--- config.mk ---
export PLATFORM = ihp-sg13g2
export DESIGN_NAME = memreg_arbiter
export DESIGN_NICKNAME = d
export VERILOG_FILES = /design/src/rtl/memreg_arb_pkg.sv /design/src/rtl/memreg_arbiter_rr_pick.sv /design/src/rtl/memreg_arbiter.sv
export SDC_FILE = /design/constraint.sdc
export NUM_CORES = 1
export LEC_CHECK = 0
export ABC_AREA = 0
export BUFFER_PORTS_ARGS = -buffer_cell sg13g2_buf_1
export CAP_MARGIN = 25
export CELL_PAD_IN_SITES_DETAIL_PLACEMENT = 0
export CELL_PAD_IN_SITES_GLOBAL_PLACEMENT = 1
export CORE_MARGIN = 22
export CORE_UTILIZATION = 40
export CTS_BUF_LIST = sg13g2_buf_16
export CTS_CLUSTER_SIZE = 8
export DETAILED_ROUTE_END_ITERATION = 16
export PLACE_DENSITY_LB_ADDON = 0.15
export SLEW_MARGIN = 20
export SYNTH_ARGS = -nofsm -noshare
export SYNTH_HDL_FRONTEND = slang
export SYNTH_HIERARCHICAL = 1
export SYNTH_SLANG_ARGS = --single-unit
--- constraint.sdc ---
create_clock -name Clk -period 1.39 [get_ports Clk]
set_input_delay 0.139 -clock Clk [delete_from_list [all_inputs] [get_ports Clk]]
set_output_delay 0.139 -clock Clk [all_outputs]
set_load 0.01 [all_outputs]
--- src/rtl/memreg_arb_pkg.sv ---
// Shared types and constants for the round-robin shared-register arbiter.
package memreg_arb_pkg;

    // Arbiter FSM: either nobody owns the register or exactly one requester does.
    typedef enum logic [0:0] {
        IDLE = 1'b0,
        OWN  = 1'b1
    } arb_state_e;

    localparam int DEF_W       = 8;
    localparam int DEF_N       = 4;
    localparam int DEF_MAXHOLD = 15;

    // Hold counter width; MAXHOLD is limited to 255 so 8 bits always suffice.
    localparam int HOLD_W = 8;

    // Width of a requester index; never narrower than one bit.
    function automatic int idx_width(input int n);
        return (n <= 2) ? 1 : $clog2(n);
    endfunction

endpackage

--- src/rtl/memreg_arbiter_rr_pick.sv ---
// Combinational round-robin picker: first set request at or after Ptr, wrapping.
module rr_pick
    import memreg_arb_pkg::*;
#(
    parameter int N  = DEF_N,
    parameter int IW = idx_width(N)
) (
    input  logic [N-1:0]  Req,
    input  logic [IW-1:0] Ptr,
    output logic          Valid,
    output logic [IW-1:0] Idx
);

    logic [2*N-1:0] req2_s;

    assign req2_s = {Req, Req};

    // Scan the doubled request vector downward so the lowest position inside
    // the window [Ptr, Ptr+N) is the one that sticks.
    always_comb begin
        Valid = |Req;
        Idx   = '0;
        for (int i = 2*N-1; i >= 0; i--) begin
            if (req2_s[i] && (i >= int'(Ptr)) && (i < int'(Ptr) + N)) begin
                Idx = IW'((i >= N) ? (i - N) : i);
            end else begin
                Idx = Idx;
            end
        end
    end

endmodule

--- src/rtl/memreg_arbiter.sv ---
// Round-robin arbiter granting exclusive, time-bounded ownership of one
// W-bit shared register to one of N requesters and performing its writes.
module memreg_arbiter
    import memreg_arb_pkg::*;
#(
    parameter int W       = DEF_W,
    parameter int N       = DEF_N,
    parameter int MAXHOLD = DEF_MAXHOLD
) (
    input  logic                      Clk,
    input  logic                      Reset,
    input  logic [N-1:0]              Req,
    input  logic [N-1:0]              Wr,
    input  logic [N*W-1:0]            WrData,
    output logic [N-1:0]              Grant,
    output logic [N-1:0]              Ack,
    output logic                      WriteEn,
    output logic [W-1:0]              DataOut,
    output logic [idx_width(N)-1:0]   Owner,
    output logic                      Busy
);

    localparam int IW = idx_width(N);
    localparam logic [HOLD_W-1:0] HOLD_LAST = HOLD_W'(MAXHOLD - 1);

    arb_state_e        state_r, state_n;
    logic [IW-1:0]     owner_r, owner_n;
    logic [IW-1:0]     ptr_r, ptr_n;
    logic [HOLD_W-1:0] hold_r, hold_n;
    logic [W-1:0]      data_r, data_n;
    logic [N-1:0]      ack_r, ack_n;
    logic [N-1:0]      grant_r, grant_n;
    logic              busy_r;
    logic              wr_en_s;
    logic              pick_valid_s;
    logic [IW-1:0]     pick_idx_s;
    logic              own_req_s;
    logic              own_wr_s;
    logic [W-1:0]      own_data_s;
    logic [IW-1:0]     next_ptr_s;

    rr_pick #(.N(N), .IW(IW)) u_pick (
        .Req   (Req),
        .Ptr   (ptr_r),
        .Valid (pick_valid_s),
        .Idx   (pick_idx_s)
    );

    assign own_req_s  = Req[owner_r];
    assign own_wr_s   = Wr[owner_r];
    assign own_data_s = WrData[int'(owner_r)*W +: W];
    assign next_ptr_s = (owner_r == IW'(N - 1)) ? '0 : (owner_r + IW'(1));

    // Next-state logic: arbitration in IDLE; writes, release and timeout in OWN.
    // Release beats a same-cycle write; a write in the timeout cycle still commits.
    always_comb begin
        state_n = state_r;
        owner_n = owner_r;
        ptr_n   = ptr_r;
        hold_n  = hold_r;
        data_n  = data_r;
        ack_n   = '0;
        wr_en_s = 1'b0;
        case (state_r)
            IDLE: begin
                if (pick_valid_s) begin
                    state_n = OWN;
                    owner_n = pick_idx_s;
                    hold_n  = '0;
                end else begin
                    state_n = IDLE;
                end
            end
            OWN: begin
                if (!own_req_s) begin
                    state_n = IDLE;
                    ptr_n   = next_ptr_s;
                end else begin
                    wr_en_s = own_wr_s;
                    if (own_wr_s) begin
                        data_n         = own_data_s;
                        ack_n[owner_r] = 1'b1;
                    end else begin
                        data_n = data_r;
                    end
                    if (hold_r == HOLD_LAST) begin
                        state_n = IDLE;
                        ptr_n   = next_ptr_s;
                    end else begin
                        hold_n = hold_r + HOLD_W'(1);
                    end
                end
            end
            default: begin
                state_n = IDLE;
            end
        endcase
    end

    // Registered one-hot grant follows the next owner.
    always_comb begin
        grant_n = '0;
        if (state_n == OWN) begin
            grant_n[owner_n] = 1'b1;
        end else begin
            grant_n = '0;
        end
    end

    // State, pointer, counter, storage and output registers.
    always_ff @(posedge Clk or negedge Reset) begin
        if (!Reset) begin
            state_r <= IDLE;
            owner_r <= '0;
            ptr_r   <= '0;
            hold_r  <= '0;
            data_r  <= '0;
            ack_r   <= '0;
            grant_r <= '0;
            busy_r  <= 1'b0;
        end else begin
            state_r <= state_n;
            owner_r <= owner_n;
            ptr_r   <= ptr_n;
            hold_r  <= hold_n;
            data_r  <= data_n;
            ack_r   <= ack_n;
            grant_r <= grant_n;
            busy_r  <= (state_n == OWN);
        end
    end

    assign Grant   = grant_r;
    assign Ack     = ack_r;
    assign WriteEn = wr_en_s;
    assign DataOut = data_r;
    assign Owner   = owner_r;
    assign Busy    = busy_r;

endmodule
Word level (Yosys, flattened, before mapping)
Index checks and enable logic that the tools add are counted.
Cells by class
  reduce and logical (&&, ||, !) cells: 17
  $lt $le $gt $ge: 15
  bitwise operators: 1
  add/subtract/negate cells: 3
  muxes and demuxes: 35
  shift-type cells: 1
  eq/ne operators: 6
Operators by type and width (count)
  $lt 4x32->1 const A: 4
  $lt 3x32->1 const A: 2
  $lt 1x32->1 const A: 1
  $lt 2x32->1 const A: 1
  $shiftx 32x6->8: 1
  $mux 2: 13
  $mux 8: 3
  $mux 4: 4
  $pmux 8 s2: 1
  $logic_and 1x1->1: 13
  $mux 1: 9
  $add 8x1->8 const B: 1
  $eq 8x4->1 const B: 1
  $lt 2x3->1 const B: 2
  $reduce_and 3->1: 2
  $add 2x3->4 const B: 1
  $bmux 1 s2: 2
  $demux 1 s2: 2
  $ge 1x2->1 const A: 2
  $ge 2x1->1 const B: 2
  $ne 2x1->1 const B: 2
  $ne 2x2->1 const B: 2
  $reduce_or 4->1: 1
  $add 2x1->2 const B: 1
  other kinds (5): 5
Storage, ports and cells
  input bits: 42
  output and inout port bits: 20
  register bits: 29
  logic and storage cells: 85

Longest topological paths before layout
Gate-level depths: netlist of run 1.
  depth after elaboration: 18
  gate-level depth with buffers: 6
  mapped depth without buffers: 6

Hierarchy
The synthesis of run 1 kept the hierarchy.
Modules (own cells, without submodules)
  memreg_arbiter: cells an instance 122, area an instance 2669.0 sq um, seq. area each 1420.7 sq um, times used 1
  rr_pick: cells an instance 14, area an instance 136.1 sq um, seq. area each 0.0 sq um, times used 1

Least setup slack after synthesis of run 1
No wires, ideal clock.
  path type: register to register
  start point: register owner_r[0] (netlist: Owner[0])
  end point: register hold_r[5]
  path buffers: 1
  arrival: 0.894 ns
  cell stages (with the launch flop): 6
  period minus slack after synthesis: 1.021 ns
  slack: 0.369 ns
  data required time: 1.262 ns
  library setup time: 0.128 ns
  path through: dfrbpq_1 buf_8 mux4_1 nand4_1 xor2_1 o21ai_1
Between the ends
  word-level cells in the longest chain between the ends: 4
RTL lines
  start: declaration: RTL line memreg_arbiter.sv:27  | logic [IW-1:0] owner_r, owner_n;
  start signal: assignment: RTL line memreg_arbiter.sv:123  | owner_r <= owner_n;
  $bmux 1 s2: RTL line memreg_arbiter.sv:49  | assign own_req_s = Req[owner_r];
  $mux 1 (not written as such): RTL line memreg_arbiter.sv:49
  $ne 2x1->1 (no line)
  $reduce_and 3->1 (no line)
  end signal: assignment: RTL line memreg_arbiter.sv:125  | hold_r <= hold_n;
  end: declaration: RTL line memreg_arbiter.sv:29  | logic [HOLD_W-1:0] hold_r, hold_n;
Every way passes these cells. The select of a mux whose other input is x is not followed.
A chain may end at the register's enable or synchronous reset.

Worst setup path in the final report of run 1
  start point: register owner_r[1] (netlist: Owner[1])
  end point: output port WriteEn
Between the ends
  word-level cells in the longest chain between the ends: 4
  elaborated cells between the ends (all ways): 6
  classes of those cells: mux: 6
RTL lines
  $bmux 1 s2, on equally long branches: RTL line memreg_arbiter.sv:50, memreg_arbiter.sv:49
  $mux 1, on equally long branches: RTL line memreg_arbiter.sv:50, memreg_arbiter.sv:49
  $mux 1 (*): RTL line memreg_arbiter.sv:75  | if (!own_req_s) begin
  $mux 1 (*): RTL line memreg_arbiter.sv:64  | case (state_r)
  end: declaration: RTL line memreg_arbiter.sv:17  | output logic WriteEn,
Mark *: on every way between the ends. The rest lies on a longest branch, timed or not. The select of a mux whose other input is x is not followed.

==> results of run 1 <==
metal layers:
| metal | part of all wire | track usage | vias up |
|---|---|---|---|
| Metal1 | - | - | 686 |
| Metal2 | 0.57 | 0.149 | 554 |
| Metal3 | 0.42 | 0.0821 | 23 |
| Metal4 | 0.011 | 0.000588 | 0 |
| Metal5 | 0 | 0 | - |
metrics by stage:
stage,hold slack [ns],area [µm²]
2_1_floorplan,0.236,2810
5_1_grt,0.161,3700
6_report,0.165,3700
4_1_cts,0.150,3700
3_5_place_dp,0.286,3280
3_3_place_gp,0.281,3280
synth_stat cells:
library cell | instances | area, µm²
dfrbpq_1 | 29 | 1420
inv_1 | 15 | 81.6
mux2_1 | 15 | 272
nand3_1 | 11 | 99.8
nor3_1 | 11 | 99.8
mux4_1 | 9 | 343
a21oi_1 | 7 | 63.5
o21ai_1 | 6 | 54.4
nand2b_1 | 5 | 45.4
and2_1 | 3 | 27.2
nand2_1 | 3 | 21.8
nand4_1 | 3 | 32.7
xor2_1 | 3 | 43.5
and3_1 | 2 | 25.4
nand3b_1 | 2 | 25.4
a21o_1 | 1 | 12.7
a21oi_2 | 1 | 14.5
a221oi_1 | 1 | 14.5
and2_2 | 1 | 10.9
buf_1 | 1 | 7.26
buf_2 | 1 | 9.07
buf_4 | 1 | 14.5
buf_8 | 1 | 23.6
nor2_1 | 1 | 7.26
nor2_2 | 1 | 10.9
nor2b_1 | 1 | 9.07
or4_1 | 1 | 14.5
cell families (layout without fill, tap and decap cells):
family                    after synthesis  in the layout  share of synthesized area
xor gates and xnor gates                3              3                     0.0155
DFF                                    29             29                      0.506
muxes                                  24             24                      0.219
and+or+nand+nor                        45             45                      0.153
AOI/OAI and AO/OA                      16             16                     0.0569
buffers and inverters                  19             99                     0.0485
final cells by class:
type                            count  area (µm²)
Sequential cell                    29        1420
Clock inverter                      3        16.3
Multi-Input combinational cell     88        1250
Inverter                           15        81.6
Clock buffer                        9         408
Timing Repair Buffer               72         528
Fill cell                         354        2930
flip-flops by register name, summed over array words and instances, names as in the netlist:
name / count
hold_r: 8
Grant: 4
Owner: 2
Ack: 4
ptr_r: 2
Busy: 1
DataOut: 8
power by group through the flow:
| stage | Clock (mW) | Sequential (mW) | Combinational (mW) |
|---|---|---|---|
| global placement | 0 | 1.64 | 1.15 |
| CTS | 1.28 | 1.64 | 1.18 |
| floorplan | 0 | 1.66 | 0.846 |
| detailed placement | 0 | 1.65 | 1.17 |
| global route | 1.32 | 1.66 | 1.27 |
| finish | 1.27 | 1.64 | 1.16 |
worst paths after layout:
| kind | to | slack (ns) | cells after the start |
|---|---|---|---|
| worst max-delay path | WriteEn | 0.13 | 7 |
| worst min-delay path | Ack[3] | 0.17 | 3 |
| worst max register to register | DataOut[6] | 0.24 | 4 |
| worst min register to register | hold_r[3] | 0.29 | 1 |
| max in group asynchronous | hold_r[0] | 0.77 | 2 |
| min in group asynchronous | DataOut[5] | 0.31 | 1 |
critical path, stage by stage, from the launching register on:
cell and delay [ns]:
dfrbpq_1 0.24, buf_1 0.15, nand3_1 0.12, a21oi_1 0.11, nor2_2 0.06, buf_2 0.14, inv_1 0.04, buf_1 0.10
==> impl_metrics.tcl, run 1 <==
set metrics [dict create \
    tightestPinTransition_ns 0.246 \
    drc 0 \
    taps 0 \
    fmax_ghz 0.796 \
    startpoint "Owner[1]" \
    die-area_um2 16300 \
    dr.pass1.iters 4 \
    skew_ns 0.00235 \
    wl_metal3_um 2630 \
    vias 1263 \
    cts_tree "built" \
    min_from "Wr[3]" \
    startpoint_type "flop" \
    drive_gt1_frac 0.0694 \
    h-tree-depth 3 \
    rows 21 \
    dp_hpwl_um 5160 \
    total_power_mw 4.06 \
    final_net_count 257 \
    hold_buffers 0 \
    clockPowerShare 0.312 \
    final_util 0.559 \
    required_ns 1.25 \
    final_hold_viol_count 0 \
    maxSlewHeadroom 0.902 \
    p_sw_frac 0.239 \
    clockRootBuffer "buf_16" \
    track_usage 0.0558 \
    ioPinCount 62 \
    path_clk_slew_ns 0.02 \
    layout_common_cells "69 x buf_1, 29 x dfrbpq_1, 18 x inv_1" \
    initial_core_util 0.423 \
    numPortBuffers 61 \
    setup_tns_ns 0 \
    routed_wl_um 6310 \
    cts-resized-gates 0 \
    antenna_found_initial 0 \
    grt_pass1_vias 1352 \
    final-setup-viol-count 0 \
    peakVddDrop_mv 4.99 \
    p_seq_frac 0.402 \
    vias_per_cell 5.85 \
    crit_arrival_ns 1.12 \
    synth.net_count 178 \
    pre_cts_slack_ns 0.174 \
    p_per_area_nw_per_um2 1100 \
    yosysUniqueCellTypes 27 \
    rr_startpoint "Owner[0]" \
    max_cap_viol_count 0 \
    dr_wl_metal4_um 72 \
    yosys_register_bits 29 \
    worstPathMaxFanout 8 \
    syn_area_um2 2810 \
    ctsLongestPathBuffers 2 \
    min_period_ns 1.26 \
    layout.cells.non_filler 216 \
    avgRoutedWirePerCell_um 29.2 \
    drt-metal2-wl_um 3610 \
    p_leak_nw 210 \
    grt_max_degree 9 \
    area_delta_synth_final_pct 32.0 \
    switchingPower_mw 0.971 \
    n_antenna_cell 0 \
    maxSlewViolCount 0 \
    synth_area_per_cell_um2 20.6 \
    postRouteAntennaNets 0 \
    yosysSeqAreaShare 0.506 \
    dp.cells 204 \
    timing.final.crit_share 0.904 \
    drv_fanout 0 \
    worst_setup_path_end_kind "output port" \
    netlist_instances 136 \
    p_int_mw 3.09 \
    core-area_um2 6630 \
    clock_sinks 29 \
    cts_buffers 9 \
    mostFrequentLayoutCell "buf_1" \
    worstSetupPathType "flop to output port" \
    clk_latency_ns 0.16 \
    rsz0062_at_grt "false" \
    grt_pass1_wl_um 9430 \
    ys_warn_count 4 \
    worst_slack_ns 0.134 \
    outcome "finished, final reports clean" \
    cts_setup_buffers 0 \
    drtIter0Drc 88 \
    dieWidth_um 128 \
    dieHeight_um 128 \
    comb_power_share 0.286 \
    gp_congestion 0.543 \
    hold_class "input port to flop" \
    overflow 0 \
]
Note: power is estimated with default switching activity, not from simulation.
==> run 2, diff against run 1 <==
--- a/config.mk
+++ b/config.mk
@@ -5,13 +5,12 @@
 export SDC_FILE = /design/constraint.sdc
 export NUM_CORES = 1
 export LEC_CHECK = 0
-export ABC_AREA = 0
+export ABC_AREA = 1
 export BUFFER_PORTS_ARGS = -buffer_cell sg13g2_buf_1
-export CAP_MARGIN = 25
 export CELL_PAD_IN_SITES_DETAIL_PLACEMENT = 0
 export CELL_PAD_IN_SITES_GLOBAL_PLACEMENT = 1
 export CORE_MARGIN = 22
-export CORE_UTILIZATION = 40
+export CORE_UTILIZATION = 39
 export CTS_BUF_LIST = sg13g2_buf_16
 export CTS_CLUSTER_SIZE = 8
 export DETAILED_ROUTE_END_ITERATION = 16
==> impl_metrics.tcl, run 2 <==
set metrics [dict create \
    outcome "finished, final reports clean" \
    drv_fanout 0 \
    numPortBuffers 61 \
    initial_core_util 0.410 \
    ys_top_cells_by_count "39 x nand2_1, 29 x dfrbpq_1, 26 x nor2_1, 18 x a22oi_1, 13 x inv_1" \
    p_leak_nw 225 \
    maxSlewViolCount 0 \
    setup_tns_ns 0 \
    track_usage 0.0582 \
    cts_setup_buffers 0 \
    worstPathMaxFanout 7 \
    cts_buffers 9 \
    ctsLongestPathBuffers 2 \
    rsz0062_at_grt "false" \
    synth_most_common_cell "nand2_1" \
    ys_warn_count 4 \
    vias_per_cell 5.50 \
    crit_path_max_incr_delay_ns 0.23 \
    slowest_stage "dfrbpq_1" \
    gp_congestion 0.590 \
    overflow 0 \
    crit_path_cell_trace "buf_1, inv_4, nand3_1, nand2_1, nor2_2, nor2_1, nand2_2, inv_1, buf_1" \
    drc 0 \
    dieHeight_um 131 \
    path_clk_slew_ns 0.02 \
    cts-resized-gates 0 \
    taps 0 \
    switchingPower_mw 1.20 \
    final_net_count 330 \
    timing.final.crit_share 0.871 \
    maxSlewHeadroom 0.908 \
    mostFrequentLayoutCell "buf_1" \
    synth_area_per_cell_um2 14.5 \
    fmax_ghz 0.826 \
    clockRootBuffer "buf_16" \
    rows 22 \
    crit_top_cell "buf_1" \
    cts_tree "built" \
    required_ns 1.25 \
    yosysUniqueCellTypes 21 \
    synth_area_leaders "dfrbpq_1 48%, nand2_1 9.6%, a22oi_1 6.6%" \
    vias 1590 \
    p_per_area_nw_per_um2 1050 \
    worstSetupPathType "flop to output port" \
    h-tree-depth 3 \
    final-setup-viol-count 0 \
    ys.flop_type "dfrbpq_1" \
    yosys_register_bits 29 \
    netlist_instances 204 \
    p_sw_frac 0.294 \
    avgRoutedWirePerCell_um 24.0 \
    p_int_mw 2.89 \
    comb_power_share 0.289 \
    die-area_um2 17200 \
    crit_family "simple AND/OR/NAND/NOR gates" \
    synth.net_count 246 \
    postRouteAntennaNets 0 \
    fillers 445 \
    worst_setup_path_end_kind "output port" \
    clk_latency_ns 0.16 \
    final_hold_viol_count 0 \
    crit_arrival_ns 1.07 \
    p_seq_frac 0.402 \
    area_delta_synth_final_pct 31.5 \
    routed_wl_um 6930 \
    min_period_ns 1.21 \
    hold_buffers 0 \
    n_antenna_cell 0 \
    synth_area_leader_cell "dfrbpq_1" \
    yosysSeqAreaShare 0.480 \
    peakVddDrop_mv 14.9 \
    syn_area_um2 2960 \
    max_cap_viol_count 0 \
    grt_pass1_vias 1656 \
    dp_hpwl_um 5560 \
    clock_sinks 29 \
    layout.cells.non_filler 289 \
    dp.cells 277 \
    grt_max_degree 9 \
    antenna_found_initial 0 \
    dieWidth_um 131 \
    clockPowerShare 0.309 \
    dr.pass1.iters 4 \
    tightestPinTransition_ns 0.231 \
    grt_pass1_wl_um 10800 \
    hold_class "input port to async pin" \
    drive_gt1_frac 0.135 \
    drtIter0Drc 73 \
    core-area_um2 7220 \
    ioPinCount 62 \
    path_buf_inv 4 \
    layout_common_cells "76 x buf_1, 39 x nand2_1, 29 x dfrbpq_1" \
    startpoint_type "flop" \
    synth_top_area_frac 0.480 \
    skew_ns 0.00275 \
]
-- run 2: cell type report --
type	instances	area, µm²	share of cell area
repair buffers	76	552	0.142
clock inverters	3	16.3	0.00419
flip-flops and latches	29	1420	0.365
clock buffers	9	408	0.105
inverters	21	140	0.0359
multi-input cells	151	1360	0.349
-- run 2: logic make-up (layout without fill, tap and decap cells) --
family,after synthesis,after routing,share of synthesized area
AND/OR/NAND/NOR,115,115,0.333
AO/OA/AOI/OAI,36,36,0.125
flip-flops,29,29,0.480
buffers and inverters,24,109,0.0619
-- run 2: through the flow --
stage | hold slack [ns] | setup WS (ns) | power, mW | util | instance area, µm²
after floorplan | 0.236 | 0.415 | 2.45 | - | 2960
after global placement | 0.277 | 0.265 | 2.85 | 0.480 | 3470
after detailed placement | 0.281 | 0.236 | 2.85 | 0.480 | 3470
after CTS | 0.262 | 0.149 | 4.13 | 0.539 | 3890
after global routing | 0.276 | 0.0632 | 4.34 | 0.539 | 3890
final | 0.272 | 0.179 | 4.10 | 0.539 | 3890
-- run 2: final timing paths --
kind                            start    endpoint  slack (ns)  depth (start not counted)
setup / recovery             Owner[0]     WriteEn        0.18                          9
hold / removal                  Reset   hold_r[7]        0.27                          1
setup reg to reg             Owner[0]  DataOut[7]        0.22                         10
hold reg to reg            DataOut[1]  DataOut[1]        0.29                          2
max in group asynchronous       Reset      Ack[2]        0.75                          3
min in group Clk           WrData[17]  DataOut[1]        0.27                          4
-- run 2: power groups by stage --
stage                     logic [mW]  clock network [mW]  registers [mW]
after floorplan                0.767                   0            1.68
after global placement          1.20                   0            1.65
after detailed placement        1.20                   0            1.65
after CTS                       1.21                1.28            1.65
after global routing            1.34                1.32            1.67
final                           1.18                1.26            1.65
-- run 2: per-layer routing --
| layer | global-route usage | wire (µm) | share of wire | vias up |
|---|---|---|---|---|
| Metal1 | - | - | - | 864 |
| Metal2 | 0.132 | 3310 | 0.48 | 722 |
| Metal3 | 0.104 | 3590 | 0.52 | 4 |
| Metal4 | 0 | 21 | 0.0030 | 0 |
| Metal5 | 0 | 0 | 0 | - |
==> run 3, diff against run 2 <==
--- a/config.mk
+++ b/config.mk
@@ -15,6 +15,7 @@
 export CTS_CLUSTER_SIZE = 8
 export DETAILED_ROUTE_END_ITERATION = 16
 export PLACE_DENSITY_LB_ADDON = 0.15
+export REMOVE_ABC_BUFFERS = 1
 export SLEW_MARGIN = 20
 export SYNTH_ARGS = -nofsm -noshare
 export SYNTH_HDL_FRONTEND = slang
==> impl_metrics.tcl, run 3 (same netlist as run 2, synthesis figures left out) <==
set metrics [dict create \
    core-area_um2 7220 \
    worst_setup_path_end_kind "output port" \
    dr_wl_metal4_um 42 \
    initial_core_util 0.410 \
    crit_arrival_ns 1.06 \
    p_sw_frac 0.294 \
    clock_sinks 29 \
    max_cap_viol_count 0 \
    drc 0 \
    avgRoutedWirePerCell_um 23.7 \
    tightestPinTransition_ns 0.222 \
    area.sequential_um2 1420 \
    required_ns 1.25 \
    clockRootBuffer "buf_16" \
    cts_setup_buffers 0 \
    p_leak_nw 230 \
    worstSetupPathType "flop to output port" \
    routed_wl_um 6750 \
    comb_power_share 0.286 \
    cts_tree "built" \
    vias_per_cell 5.46 \
    n_antenna_cell 0 \
    vias 1556 \
    dr.pass1.iters 4 \
    maxSlewViolCount 0 \
    grt_pass1_wl_um 10500 \
    cts_buffers 9 \
    skew_ns 0.00129 \
    layout_common_cells "70 x buf_1, 39 x nand2_1, 29 x dfrbpq_1" \
    outcome "finished, final reports clean" \
    dp_hpwl_um 5460 \
    rows 22 \
    multi_input_area_um2 1360 \
    p_int_mw 2.88 \
    gp_congestion 0.602 \
    rsz0062_at_grt "false" \
    fmax_ghz 0.836 \
    layout.cells.non_filler 285 \
    track_usage 0.0557 \
    dieHeight_um 131 \
    final-setup-viol-count 0 \
    worst_slack_ns 0.194 \
    min_period_ns 1.20 \
    pre_cts_slack_ns 0.216 \
    clk_latency_ns 0.16 \
    h-tree-depth 3 \
    numPortBuffers 61 \
    final_util 0.536 \
    setup_tns_ns 0 \
    dp.cells 273 \
    switchingPower_mw 1.20 \
    antenna_found_initial 0 \
    p_per_area_nw_per_um2 1050 \
    worstPathMaxFanout 8 \
    p_seq_frac 0.405 \
    cts-resized-gates 0 \
    taps 0 \
    area_delta_synth_final_pct 30.8 \
    fillers 431 \
    dieWidth_um 131 \
    mostFrequentLayoutCell "buf_1" \
    ioPinCount 62 \
    final_hold_viol_count 0 \
    clockPowerShare 0.310 \
    startpoint_type "flop" \
    die-area_um2 17200 \
    hold_class "input port to async pin" \
    path_clk_slew_ns 0.02 \
    overflow 0 \
    drive_gt1_frac 0.144 \
    maxSlewHeadroom 0.912 \
    final_net_count 326 \
    drv_fanout 0 \
    grt_max_degree 9 \
    grt_pass1_vias 1621 \
    ctsLongestPathBuffers 2 \
    wl_metal3_um 3450 \
    drtIter0Drc 78 \
    drt-metal2-wl_um 3260 \
    hold_buffers 0 \
    timing.final.crit_share 0.860 \
    peakVddDrop_mv 5.92 \
    postRouteAntennaNets 0 \
]
## run 3: cell count changes in the layout (fill, tap and decap cells not counted)
cell | previous run | this run
buf_4 | 0 | 1
buf_1 | 76 | 70
buf_2 | 0 | 1
## run 3: area by class of cell
cell class | instances | area share
Inverter | 21 | 0.0361
Multi-Input combinational cell | 151 | 0.350
Timing Repair Buffer | 72 | 0.137
Sequential cell | 29 | 0.367
Clock inverter | 3 | 0.00422
Clock buffer | 9 | 0.105
## run 3: worst paths after layout
check | start | slack (ns) | cells past startpoint | endpoint
worst min-delay path | Reset | 0.26 | 1 | hold_r[3]
min in group Clk | WrData[20] | 0.28 | 4 | DataOut[4]
worst min register to register | DataOut[1] | 0.28 | 2 | DataOut[1]
worst max-delay path | Owner[1] | 0.19 | 8 | WriteEn
worst max register to register | Owner[1] | 0.22 | 8 | DataOut[2]
max in group asynchronous | Reset | 0.78 | 3 | Ack[0]
## run 3: power groups by stage
stage	sequential [mW]	combinational (mW)	clock [mW]
2_1_floorplan	1.68	0.729	0
3_3_place_gp	1.66	1.18	0
3_5_place_dp	1.66	1.19	0
4_1_cts	1.65	1.18	1.28
5_1_grt	1.68	1.34	1.31
6_report	1.65	1.17	1.26
## run 3: per-stage QoR
stage / hold WS, ns / power, mW / area (µm²)
2_1_floorplan: 0.236 / 2.41 / 2920
3_3_place_gp: 0.277 / 2.84 / 3450
3_5_place_dp: 0.282 / 2.84 / 3450
4_1_cts: 0.257 / 4.12 / 3870
5_1_grt: 0.271 / 4.32 / 3870
6_report: 0.256 / 4.08 / 3870
## run 3: critical path, stage by stage (launching register included)
cell and delay [ns]:
dfrbpq_1 0.26, nor2_2 0.12, nand2_1 0.07, nand2_1 0.05, nor2_2 0.05, nor2_1 0.08, nand2_2 0.13, inv_1 0.05
buf_1 0.09
## run 3: per-layer routing
layer	vias up	GRT usage	part of all wire
Metal4	0	0	0.0062
Metal1	857	-	-
Metal5	-	0	0
Metal2	691	0.128	0.48
Metal3	8	0.0983	0.51
